`src/rtl/mc_pkg.sv`:
```
// Shared encodings for the multicycle controller: FSM states, datapath mux selects,
// opcodes, ALU operation classes and the branch condition helper.
package mc_pkg;

  typedef enum logic [3:0] {
    S_FETCH, S_DECODE, S_MEMADR, S_MEMREAD, S_MEMWB, S_MEMWRITE, S_EXECR,
    S_EXECI, S_ALUWB, S_BRANCH, S_JAL, S_JALR, S_TRAP
  } state_t;

  typedef enum logic [1:0] {
    ALUOP_ADD   = 2'b00,
    ALUOP_SUB   = 2'b01,
    ALUOP_FUNCT = 2'b10
  } aluop_t;

  localparam logic [1:0] SRCA_PC    = 2'b00;
  localparam logic [1:0] SRCA_OLDPC = 2'b01;
  localparam logic [1:0] SRCA_RS1   = 2'b10;

  localparam logic [1:0] SRCB_RS2  = 2'b00;
  localparam logic [1:0] SRCB_IMM  = 2'b01;
  localparam logic [1:0] SRCB_FOUR = 2'b10;

  localparam logic [1:0] RES_ALUOUT = 2'b00;
  localparam logic [1:0] RES_RDATA  = 2'b01;
  localparam logic [1:0] RES_ALU    = 2'b10;

  localparam logic [1:0] IMM_I = 2'b00;
  localparam logic [1:0] IMM_S = 2'b01;
  localparam logic [1:0] IMM_B = 2'b10;
  localparam logic [1:0] IMM_J = 2'b11;

  localparam logic [6:0] OP_LOAD   = 7'b0000011;
  localparam logic [6:0] OP_STORE  = 7'b0100011;
  localparam logic [6:0] OP_RTYPE  = 7'b0110011;
  localparam logic [6:0] OP_ITYPE  = 7'b0010011;
  localparam logic [6:0] OP_BRANCH = 7'b1100011;
  localparam logic [6:0] OP_JAL    = 7'b1101111;
  localparam logic [6:0] OP_JALR   = 7'b1100111;

  // Taken decision from the subtract result flags; unsupported funct3 never branches.
  function automatic logic branch_taken(input logic [2:0] f3, input logic zero,
                                        input logic neg);
    case (f3)
      3'b000:  return zero;
      3'b001:  return !zero;
      3'b100:  return neg;
      3'b101:  return !neg;
      default: return 1'b0;
    endcase
  endfunction

endpackage

```
`src/rtl/alu_decoder.sv`:
```
// ALU control decode: fixed add/sub for address and compare states, funct-based otherwise.
module alu_decoder
  import mc_pkg::*;
(
  input  logic       op5,
  input  logic [2:0] funct3,
  input  logic       funct7b5,
  input  logic [1:0] alu_op,
  output logic [2:0] alu_control
);

  always_comb begin
    alu_control = 3'b000;
    if (alu_op == ALUOP_SUB) begin
      alu_control = 3'b001;
    end else if (alu_op == ALUOP_FUNCT) begin
      case (funct3)
        // sub only for R-type; addi with imm[10] set is still an add
        3'b000:  alu_control = (op5 && funct7b5) ? 3'b001 : 3'b000;
        3'b010:  alu_control = 3'b101;
        3'b100:  alu_control = 3'b100;
        3'b110:  alu_control = 3'b011;
        3'b111:  alu_control = 3'b010;
        default: alu_control = 3'b000;
      endcase
    end
  end

endmodule

```
`src/rtl/mc_controller.sv`:
```
// Multicycle RISC-V control FSM. Define MC_PERF_CNT_EN to add the cycle and
// retired-instruction counters (cycle_cnt, instret_cnt).
module mc_controller
  import mc_pkg::*;
#(
  parameter int unsigned CNT_W = 32
) (
  input  logic       clk,
  input  logic       reset,
  input  logic [6:0] opcode,
  input  logic [2:0] funct3,
  input  logic       funct7bit5,
  input  logic       Zero,
  input  logic       ALUbit31,
  input  logic       mem_ready,
  output logic       mem_req,
  output logic       AdrSrc,
  output logic       MemWrite,
  output logic       IRWrite,
  output logic       PCWrite,
  output logic       RegWrite,
  output logic [1:0] ALUSrcA,
  output logic [1:0] ALUSrcB,
  output logic [1:0] ResultSrc,
  output logic [1:0] ImmSrc,
  output logic [2:0] ALUControl,
  output logic       instr_done,
  output logic       illegal
`ifdef MC_PERF_CNT_EN
  ,
  output logic [CNT_W-1:0] cycle_cnt,
  output logic [CNT_W-1:0] instret_cnt
`endif
);

  state_t     state;
  aluop_t     alu_op;
  logic [2:0] alu_ctrl;

  if (CNT_W == 0) begin : g_cnt_w_check
    $error("CNT_W must be at least 1");
  end

  // State register; instr_done and illegal are set on the transition that earns them.
  always_ff @(posedge clk or posedge reset) begin
    if (reset) begin
      state      <= S_FETCH;
      instr_done <= 1'b0;
      illegal    <= 1'b0;
    end else begin
      instr_done <= 1'b0;
      case (state)
        S_FETCH:   if (mem_ready) state <= S_DECODE;
        S_DECODE: begin
          case (opcode)
            OP_LOAD, OP_STORE: state <= S_MEMADR;
            OP_RTYPE:          state <= S_EXECR;
            OP_ITYPE:          state <= S_EXECI;
            OP_BRANCH:         state <= S_BRANCH;
            OP_JAL:            state <= S_JAL;
            OP_JALR:           state <= S_JALR;
            default: begin
              state   <= S_TRAP;
              illegal <= 1'b1;
            end
          endcase
        end
        S_MEMADR:  state <= (opcode == OP_STORE) ? S_MEMWRITE : S_MEMREAD;
        S_MEMREAD: if (mem_ready) state <= S_MEMWB;
        S_MEMWRITE: begin
          if (mem_ready) begin
            state      <= S_FETCH;
            instr_done <= 1'b1;
          end
        end
        S_MEMWB, S_ALUWB, S_BRANCH: begin
          state      <= S_FETCH;
          instr_done <= 1'b1;
        end
        S_EXECR, S_EXECI: state <= S_ALUWB;
        S_JAL:     state <= S_ALUWB;
        S_JALR:    state <= S_JAL;
        S_TRAP:    state <= S_TRAP;
        default: begin
          state   <= S_TRAP;
          illegal <= 1'b1;
        end
      endcase
    end
  end

  // Moore output decode; only the FETCH strobes look at mem_ready. Reset blanks everything.
  always_comb begin
    mem_req   = 1'b0;
    AdrSrc    = 1'b0;
    MemWrite  = 1'b0;
    IRWrite   = 1'b0;
    PCWrite   = 1'b0;
    RegWrite  = 1'b0;
    ALUSrcA   = SRCA_PC;
    ALUSrcB   = SRCB_RS2;
    ResultSrc = RES_ALUOUT;
    ImmSrc    = IMM_I;
    alu_op    = ALUOP_ADD;
    case (state)
      S_FETCH: begin
        mem_req   = 1'b1;
        IRWrite   = mem_ready;
        PCWrite   = mem_ready;
        ALUSrcB   = SRCB_FOUR;
        ResultSrc = RES_ALU;
      end
      S_DECODE: begin
        ALUSrcA = SRCA_OLDPC;
        ALUSrcB = SRCB_IMM;
        ImmSrc  = IMM_B;
      end
      S_MEMADR: begin
        ALUSrcA = SRCA_RS1;
        ALUSrcB = SRCB_IMM;
        ImmSrc  = (opcode == OP_STORE) ? IMM_S : IMM_I;
      end
      S_MEMREAD: begin
        mem_req = 1'b1;
        AdrSrc  = 1'b1;
      end
      S_MEMWB: begin
        ResultSrc = RES_RDATA;
        RegWrite  = 1'b1;
      end
      S_MEMWRITE: begin
        mem_req  = 1'b1;
        AdrSrc   = 1'b1;
        MemWrite = 1'b1;
      end
      S_EXECR: begin
        ALUSrcA = SRCA_RS1;
        alu_op  = ALUOP_FUNCT;
      end
      S_EXECI: begin
        ALUSrcA = SRCA_RS1;
        ALUSrcB = SRCB_IMM;
        alu_op  = ALUOP_FUNCT;
      end
      S_ALUWB:  RegWrite = 1'b1;
      S_BRANCH: begin
        ALUSrcA = SRCA_RS1;
        alu_op  = ALUOP_SUB;
        PCWrite = branch_taken(funct3, Zero, ALUbit31);
      end
      S_JAL: begin
        ALUSrcA = SRCA_OLDPC;
        ALUSrcB = SRCB_FOUR;
        ImmSrc  = IMM_J;
        PCWrite = 1'b1;
      end
      S_JALR: begin
        ALUSrcA = SRCA_RS1;
        ALUSrcB = SRCB_IMM;
      end
      default: ;
    endcase
    if (reset) begin
      mem_req   = 1'b0;
      AdrSrc    = 1'b0;
      MemWrite  = 1'b0;
      IRWrite   = 1'b0;
      PCWrite   = 1'b0;
      RegWrite  = 1'b0;
      ALUSrcA   = 2'b00;
      ALUSrcB   = 2'b00;
      ResultSrc = 2'b00;
      ImmSrc    = 2'b00;
    end
  end

  alu_decoder u_alu_decoder (
    .op5         (opcode[5]),
    .funct3      (funct3),
    .funct7b5    (funct7bit5),
    .alu_op      (alu_op),
    .alu_control (alu_ctrl)
  );

  assign ALUControl = reset ? 3'b000 : alu_ctrl;

`ifdef MC_PERF_CNT_EN
  // Free-running counters, wrapping naturally at CNT_W bits.
  always_ff @(posedge clk or posedge reset) begin
    if (reset) begin
      cycle_cnt   <= '0;
      instret_cnt <= '0;
    end else begin
      cycle_cnt <= cycle_cnt + CNT_W'(1);
      if (instr_done) instret_cnt <= instret_cnt + CNT_W'(1);
    end
  end
`endif

endmodule

```
`config.mk`:
```
export PLATFORM = asap7
export DESIGN_NAME = mc_controller
export DESIGN_NICKNAME = d
export VERILOG_FILES = /design/src/rtl/mc_pkg.sv /design/src/rtl/alu_decoder.sv /design/src/rtl/mc_controller.sv
export SDC_FILE = /design/constraint.sdc
export NUM_CORES = 1
export LEC_CHECK = 0
export ABC_AREA = 1
export BUFFER_PORTS_ARGS = -buffer_cell BUFx2_ASAP7_75t_R
export CAP_MARGIN = 20
export CORE_ASPECT_RATIO = 0.5
export CORE_UTILIZATION = 34
export CORNER = TC
export DETAILED_ROUTE_END_ITERATION = 10
export PLACE_DENSITY = 0.68
export SYNTH_ARGS = -nofsm -noshare
export SYNTH_HDL_FRONTEND = slang
export SYNTH_SLANG_ARGS = --single-unit
```
`constraint.sdc`:
```
# times in ps, capacitances in fF
create_clock -name clk -period 255 [get_ports clk]
set_clock_uncertainty 20 [all_clocks]
set_input_delay 25.5 -clock clk [delete_from_list [all_inputs] [get_ports clk]]
set_output_delay 25.5 -clock clk [all_outputs]
set_load 1 [all_outputs]
```
; After elaboration in Yosys (flattened, before gate mapping)
; Index checks and enable logic that the tools add are counted.
[totals]
register_bits = 6
output_inout_bits = 19
elab_cells = 93
[op_classes]
n_eq_ne = 31
n_mux = 38
bitwise_logic = 1
n_reduce_logical = 20
[op_table]
columns = cell, count
row1 = $pmux W4 S8, 1
row2 = $pmux W4 S6, 1
row3 = $eq A7 B7 Y1 const B, 3
row4 = $eq A4 B4 Y1 const B, 5
row5 = $eq A4 B3 Y1 const B, 4
row6 = $pmux W2 S2, 4
row7 = $mux W1, 15
row8 = $pmux W3 S5, 1
row9 = $eq A7 B6 Y1 const B, 2
row10 = $eq A3 B3 Y1 const B, 4
row11 = $mux W3, 4
row12 = $mux W4, 3
row13 = $reduce_or A12 Y1, 1
row14 = $reduce_or A2 Y1, 6
row15 = $reduce_or A3 Y1, 3
row16 = $eq A4 B2 Y1 const B, 2
row17 = $mux W2, 4
row18 = $ne A2 B2 Y1 const B, 4
row19 = $eq A7 B2 Y1 const B, 1
row20 = $eq A7 B5 Y1 const B, 1
row21 = $reduce_or A7 Y1, 1
row22 = $pmux W2 S3, 1
row23 = $reduce_or A5 Y1, 1
row24 = $eq A4 B1 Y1 const B, 1
row25 = 15 further kinds, 17

; Depth between registers and ports, before layout
; Gate-level depths: netlist (run 1).
[depth]
word_depth = 7
depth_mapped = 8
depth_no_buf = 7

; Modules after synthesis
; Synthesis (run 1) repeated with hierarchy kept, for this count alone.
[unflattened]
hier_cells = 132
hier_area_um2 = 14.157
[modules_own_cells]
columns = module, instances, cells_per_inst, area_each_um2, seq_area_each_um2
row1 = mc_controller, 1, 120, 12.889, 2.274
row2 = alu_decoder, 1, 12, 1.268, 0.000

; Worst setup path before layout (run 1)
; No wires, ideal clock.
[synth_path]
kind = register -> output
from = register state[0]
to = output ImmSrc[1]
arrival_ps = 223.8
t_required_ps = 209.5
path_slack_ps = -14.3
stages_incl_launch_ff = 8
cell_sequence = DFFASRHQNx1 -> INVx5 -> NAND2x2 -> INVx1 -> NAND2x2 -> INVx3 -> OA21x2 -> BUFx2
[synth_via]
elab_chain_cells = 3
elab_cells_between_ends = 5
[synth_lines]
columns = element, line_no
row1 = from (decl), mc_controller.sv:36  ; state_t state;
row2 = from (signal assigned), mc_controller.sv:68  ; S_MEMADR: state <= (opcode == OP_STORE) ? S_MEMWRITE : S_MEMREAD;
row3 = $eq A4 B4 Y1 (tied with other cells), mc_controller.sv:105  ; case (state)
row4 = $pmux W2 S3 (*), mc_controller.sv:105
row5 = $mux W2 (*), mc_controller.sv:163  ; if (reset) begin
row6 = to (decl), mc_controller.sv:25  ; output logic [1:0] ImmSrc,
; Mark *: on every way between the ends. The rest lies on a longest branch, timed or not.

; Final worst setup path (run 1)
[layout_path]
from = register state[2]
to = output ALUSrcB[0]
[layout_via]
elab_chain_cells = 4
elab_cells_between_ends = 10
[layout_lines]
columns = element, line_no
row1 = $eq A4 B3 Y1 (tied with other cells), mc_controller.sv:105
row2 = $reduce_or A4 Y1 (no source line) / $reduce_or A2 Y1 (equally long branches), n/a
row3 = $pmux W2 S2 (*), mc_controller.sv:105
row4 = $mux W2 (*), mc_controller.sv:163
row5 = to (decl), mc_controller.sv:23  ; output logic [1:0] ALUSrcB,
; Marked as above.

==> results.txt, run 1 <==
- Number of library cell types mapped by synthesis: 29
- Compared with the post-synthesis result, the final layout area differs by 44.91%.
- For this block, the routed nets add up to 314 um of wire.
- Clock-pin slew was measured on the worst setup and hold paths at 12 ps.
* Final critical-path setup slack: -29.14 ps
* Worst Path Required: 210 ps
- Data arrives at the worst endpoint at 239 ps.
- In this run the worst hold path is classified as input pin to register.
- In the routed design, unresolved DRC markers number 0.
- Remaining antenna violation count: 0
* Violation count after the first detailed-routing iteration: 4
- The number of global-route vias before repair is 1,303.
* Chip height: 6.520 um
- The pre-antenna-repair detailed-routing pass consisted of 2 iterations.
- The number of antenna diodes in the final layout is 0.
- The finished layout holds 222 standard cells, fillers aside.
- Run status: complete, but fails checks
* IO buf count: 34
* Combined area of all synthesized cells: 13.90 sq um
* Maximum clock frequency: 3519 MHz
- In this run the mean area of a mapped cell was 0.1094 sq um.
- The core region is 38.72 sq um.
- Critical path class: register to primary output
- For the pin with the worst max-slew slack, the measured transition is 67.96 ps.
- Number of primary I/O pins: 35
* Count of pins over their slew limit: 0
- The worst setup path is launched from a register.
* CTS tree: done
- Leakage power: 19.48 nW
- After detailed routing, the average wire length per cell comes to 1.414 um.
- The floorplan step defined a die boundary enclosing 71.98 sq um.
- The congestion estimate from routability-driven global placement came to 0.5637.
- After clock tree synthesis, the flow added hold-fix buffers numbering 0.
- The first global-routing pass estimated 536 um of wire.
- For this run the aggregate overflow at the end of global routing stands at 0.
- Routed vias: 1,273
- Power per cell area: 19,670 nW/um^2
* Count of clock tree sinks: 6
- In the final design database the tool counted 208 nets.
- The die is 11.04 um wide.
- DPL Wire Length: 263.6 um
* RSZ-0062 raised after global routing: true
- Of the cells placed in the final design, the portion with a size suffix greater than 1 is 0.5421.
- Final hold violation count: 0
- CTS built an H-tree with a depth of 1.
- The clock reaches the later pin of the worst-skew pair after 36 ps.
* Routed via count divided by cell count: 5.734
- Relative slew slack: 0.7876
- Crit path max fanout: 4
- Peak supply drop: 5274 uV
- For this configuration, the core starts out at a cell density of 0.3588.
- CTS placed an instance of BUFx2_ASAP7_75t_R at the clock tree root.
- Max-cap violations in this run came to 0.
- Global router's overall resource usage: 0.05693
* Num rows: 16
- In this run, synthesis produced a sequential element count of 6.
- Setup violators final: 17
- The filler cells instantiated in the layout total 213.
- The clock passes through at most 2 buffers.
- Period Utilization, post-route: 1.114
- Share of the yosys chip area belonging to registers: 0.1637
- The design draws 0.3961 mW.
* Violated checks: negative setup slack
* Number of buffers created by CTS: 3
* Capturing element type of the critical path: primary output
- Number of warnings printed during yosys synthesis: 1
- Maximum number of pins on one net before global-route repair: 11
- After technology mapping, the gate count stands at 127.
- Total placed cells including tap cells: 205
- Min cycle time layout: 284.1 ps
## worst paths after layout
path / start / slack [ps] / depth (start not counted) / to
max in group asynchronous: reset / 161 / 3 / state[0]$_DFFE_PP0P_
worst max register to register: state[2]$_DFFE_PP0P_ / -11 / 9 / state[1]$_DFFE_PP0P_
worst max-delay path: state[2]$_DFFE_PP0P_ / -29 / 6 / ALUSrcB[0]
worst min-delay path: mem_ready / 13 / 4 / state[0]$_DFFE_PP0P_
worst min register to register: illegal$_DFFE_PP0P_ / 50 / 2 / illegal$_DFFE_PP0P_
min in group asynchronous: reset / 28 / 3 / instr_done$_DFF_PP0_
## power breakdown
group / total (mW) / internal (mW) / switching (mW)
logic: 0.327 / 0.160 / 0.167
clock network: 0.0216 / 0.0119 / 0.00968
registers: 0.0471 / 0.0403 / 0.00689
## synth_stat cells (all sizes together)
master	number	area share
INV	21	0.084
NOR2	20	0.14
NAND2	19	0.14
AOI21	9	0.076
AND2	8	0.050
AO21	6	0.039
DFFASRHQN	6	0.16
OA21	6	0.044
AND3	5	0.031
OAI21	5	0.042
OR3	5	0.031
BUF	4	0.036
NAND3	4	0.046
AND5	2	0.017
OR2	2	0.013
AND4	1	0.0073
AO221	1	0.012
OAI22	1	0.010
TIEHI	1	0.0031
XOR2	1	0.012
## per-stage QoR
stage          setup TNS (ps)  instance area, sq um  hold WS, ps  worst slack, ps  utilization
2_1_floorplan          -8.955                 14.14        22.73           -8.955            -
3_3_place_gp                0                 18.12        49.58          0.03582       0.4680
3_5_place_dp           -10.06                 18.12        50.22           -3.836       0.4680
4_1_cts                -376.6                 19.89        12.76           -30.15       0.5136
5_1_grt                -505.9                 20.14        15.59           -37.19       0.5200
6_report               -366.0                 20.14        13.28           -29.14       0.5200
## layout make-up
cell class,instances,area (sq um),area share
multi-input cells,95,10.12,0.5025
repair buffers,59,5.088,0.2527
flip-flops and latches,6,2.274,0.1130
inverters,21,1.239,0.06155
well taps,32,0.9331,0.04634
tie cells,6,0.2624,0.01303
clock buffers,3,0.2187,0.01086
## registers in the layout (all words and copies together), names as in the netlist
signal,flops
illegal,1
instr_done,1
state,4
## cell families (layout without fill, tap and decap cells)
group,count (synthesis),in the layout,synth area share
other,1,6,0.003148
XOR/XNOR,1,1,0.01154
buffers and inverters,25,83,0.1196
flip-flops,6,6,0.1637
AND/OR/NAND/NOR,66,66,0.4795
AO/OA/AOI/OAI,28,28,0.2225
## critical path, cell delays in order, from the launching register on
cell and delay, ps:
DFFASRHQNx1_ASAP7_75t_R 62, BUFx3_ASAP7_75t_R 27, NAND2x2_ASAP7_75t_R 14, OR3x2_ASAP7_75t_R 45, NAND2x1_ASAP7_75t_R 15, OA21x2_ASAP7_75t_R 22, BUFx3_ASAP7_75t_R 17
## routing by layer
metal / GRT usage / vias up / wire, um
M7: 0 / - / 0
M6: 0 / 0 / 0
M5: 0.02198 / 0 / 17
M4: 0.02010 / 24 / 28
M3: 0.1101 / 76 / 143
M2: 0.1256 / 645 / 124
M1: - / 528 / -
## placed cells by master (no fill, tap or decap), types with 5 or more instances in the layout
| master | count |
|---|---|
| AOI21x1_ASAP7_75t_R | 9 |
| NAND2x2_ASAP7_75t_R | 6 |
| TIEHIx1_ASAP7_75t_R | 6 |
| OA21x2_ASAP7_75t_R | 6 |
| OAI21x1_ASAP7_75t_R | 5 |
| NOR2x2_ASAP7_75t_R | 5 |
| NOR2x1_ASAP7_75t_R | 15 |
| BUFx2_ASAP7_75t_R | 24 |
| INVx1_ASAP7_75t_R | 12 |
| DFFASRHQNx1_ASAP7_75t_R | 6 |
| BUFx3_ASAP7_75t_R | 34 |
| NAND2x1_ASAP7_75t_R | 13 |
| AO21x1_ASAP7_75t_R | 5 |
| AND2x2_ASAP7_75t_R | 7 |
## repair_timing
action                                  in CTS  in global routing
setup buffers                               12                  2
resized for setup                           22                  2
pin swaps                                   18                  9
endpoints found under the setup margin      15                 19
Note: power is estimated with default switching activity, not from simulation.
==> inputs of run 2 (changes only) <==
CELL_PAD_IN_SITES_DETAIL_PLACEMENT = 1   (was unset)
CELL_PAD_IN_SITES_GLOBAL_PLACEMENT = 2   (was unset)
CORE_UTILIZATION = 27   (was 34)
PLACE_DENSITY = 0.84   (was 0.68)
==> results.txt, run 2 (synthesized netlist as in run 1, its figures left out) <==
* DIE WIDTH: 12.15 um
* Period Utilization, post-route: 1.141
- The path with the worst hold slack has its endpoint at state[2]$_DFFE_PP0P_.
- Routability congestion estimate from global placement: 0.5280
- The register with the most flip-flops in the layout has 4 of them.
- Count of clock tree sinks: 6
* Run status: complete, but fails checks
* Count of pins over their slew limit: 0
- Routed via count divided by cell count: 5.857
* IO buf count: 34
- CTS tree: done
- Endpoint arrival time on the critical path: 246 ps
* Count of maximum capacitance violations: 0
- Number of global-route vias before repair: 1,336
- Fin Hold WS: 11.09 ps
- Remaining antenna violation count: 0
- Capture instance of the worst register-to-register path: state[1]$_DFFE_PP0P_
- The detailed router finished its first iteration with 13 violations.
- RSZ-0062 raised after global routing: true
- M4 wire length: 21 um
* Violated checks: negative setup slack
- The worst register-to-register path has a setup slack of -13 ps.
- Routed length on M3: 166 um
- Final non-filler cell area: 20.21 sq um
- The top cell types in the final layout, fill and taps aside, are BUFx2_ASAP7_75t_R (27), BUFx3_ASAP7_75t_R (26), NOR2x1_ASAP7_75t_R (16), NAND2x1_ASAP7_75t_R (13), INVx1_ASAP7_75t_R (12).
* Most common cell after layout, fill and taps aside: BUFx2_ASAP7_75t_R
* Final critical-path setup slack: -36.06 ps
* Global router's overall resource usage: 0.05209
* Setup violators final: 20
* Peak supply drop: 5487 uV
- Global routing finished with a remaining overflow of 0.
- Clock root buffer: BUFx2_ASAP7_75t_R
- At the worst endpoint, the required time is 210 ps.
- After clock tree synthesis, the clock-pin slew on the worst setup and hold paths is 13 ps.
* Final core utilization: 0.4118
- Core Footprint: 49.08 sq um
* Effective utilization at floorplan: 0.2831
* Overall power: 0.4022 mW
* # hold bufs at CTS: 0
- Measured against its own limit, the worst slew margin works out to 0.6885.
- The largest registers in the layout are state x4, illegal x1, instr_done x1.
- Depth of the CTS H-tree: 1
- Origin of the critical flop-to-flop path: state[3]$_DFFE_PP0P_
* Min cycle time layout: 291.1 ps
* Capturing element type of the critical path: primary output
- Post-Place Cell Area: 18.30 sq um
- Routed vias: 1,312
* Tightest Hold Check Type: input pin to register
- The die covers 85.90 sq um.
* Number of primary I/O pins: 35
* Layout net count: 206
* Syn-to-layout area delta: 45.43%
- Worst reg2reg path depth: 10
- Worst-Margin Slew: 99.69 ps
* Top reg by flops: state
- The later pin in the worst-skew pair is clocked with a latency of 36 ps.
* Worst hold path startpoint: mem_ready
- Number of antenna cells inserted: 0
* Critical path class: register to primary output
- The final count of hold timing violations is 0.
* Chip height: 7.073 um
* DPL Wire Length: 292.6 um
- The first global-routing pass estimated 592 um of wire.
- The pre-antenna-repair detailed-routing pass consisted of 2 iterations.
- The number of clock buffers added by TritonCTS is 3.
* Num rows: 18
* Count of cells along the worst hold path: 4
* Maximum number of pins on one net before global-route repair: 15
- Power per cell area: 19,910 nW/um^2
- Residual DRC count: 0
* Average detailed-routed wire length per instance: 1.545 um
- Share of cells above drive strength 1: 0.5319
- Worst setup slack before clock tree synthesis: -9.093 ps
* Routed M2 length: 135 um
* Crit path max fanout: 3
* Leakage power: 19.31 nW
* CP Launch Type: register
- The final layout contains routed wiring with a total length of 346 um.
- Based on the critical path, the design can be clocked at up to 3436 MHz.
- The clock passes through at most 2 buffers.
run 2: how the worst max path moves through the flow:
stage / start / end / slack, ps / cells after the start
after CTS: state[3]$_DFFE_PP0P_ / AdrSrc / -33 / 9
after global placement: state[3]$_DFFE_PP0P_ / RegWrite / -5 / 8
after floorplan: state[0]$_DFFE_PP0P_ / ImmSrc[1] / -9 / 7
after global routing: state[3]$_DFFE_PP0P_ / AdrSrc / -43 / 9
final: state[3]$_DFFE_PP0P_ / AdrSrc / -36 / 9
after detailed placement: state[3]$_DFFE_PP0P_ / RegWrite / -9 / 8
run 2: final cells by class:
type / count / area (sq um)
clock buffers: 3 / 0.2187
well taps: 36 / 1.050
inverters: 21 / 1.268
tie cells: 6 / 0.2624
repair buffers: 57 / 5.016
flip-flops and latches: 6 / 2.274
fillers: 347 / 28.87
multi-input cells: 95 / 10.12
run 2: per-layer routing:
layer	global-route usage	vias up	share of wire
M1	-	524	-
M2	0.1138	681	0.39
M3	0.1060	78	0.48
M4	0.007834	29	0.061
M5	0.02667	0	0.064
M6	0	0	0
M7	0	-	0
run 2: per-stage QoR:
stage | cells | TNS, ps
floorplan | 132 | -8.955
global placement | 209 | -6.136
detailed placement | 209 | -20.05
CTS | 222 | -409.9
global route | 224 | -622.6
finish | 224 | -467.4
run 2: worst max-delay path, cell delays in order (launching register included):
cell	delay, ps
DFFASRHQNx1_ASAP7_75t_R	61
BUFx6f_ASAP7_75t_R	25
BUFx6f_ASAP7_75t_R	18
NAND2x2_ASAP7_75t_R	14
BUFx6f_ASAP7_75t_R	21
NOR2x2_ASAP7_75t_R	11
NOR2x2_ASAP7_75t_R	12
BUFx3_ASAP7_75t_R	18
NOR2x1_ASAP7_75t_R	8
BUFx3_ASAP7_75t_R	19
run 2: power breakdown:
part           switching [mW]  leakage, nW  internal [mW]
clock network         0.00989        0.205         0.0119
registers             0.00643         1.02         0.0403
logic                   0.170         18.1          0.164
run 2: what timing repair did:
item | in CTS | in global routing
gates resized for setup | 20 | 3
setup buffers | 11 | 2
pin swaps | 14 | 2
endpoints found under the setup margin | 19 | 20
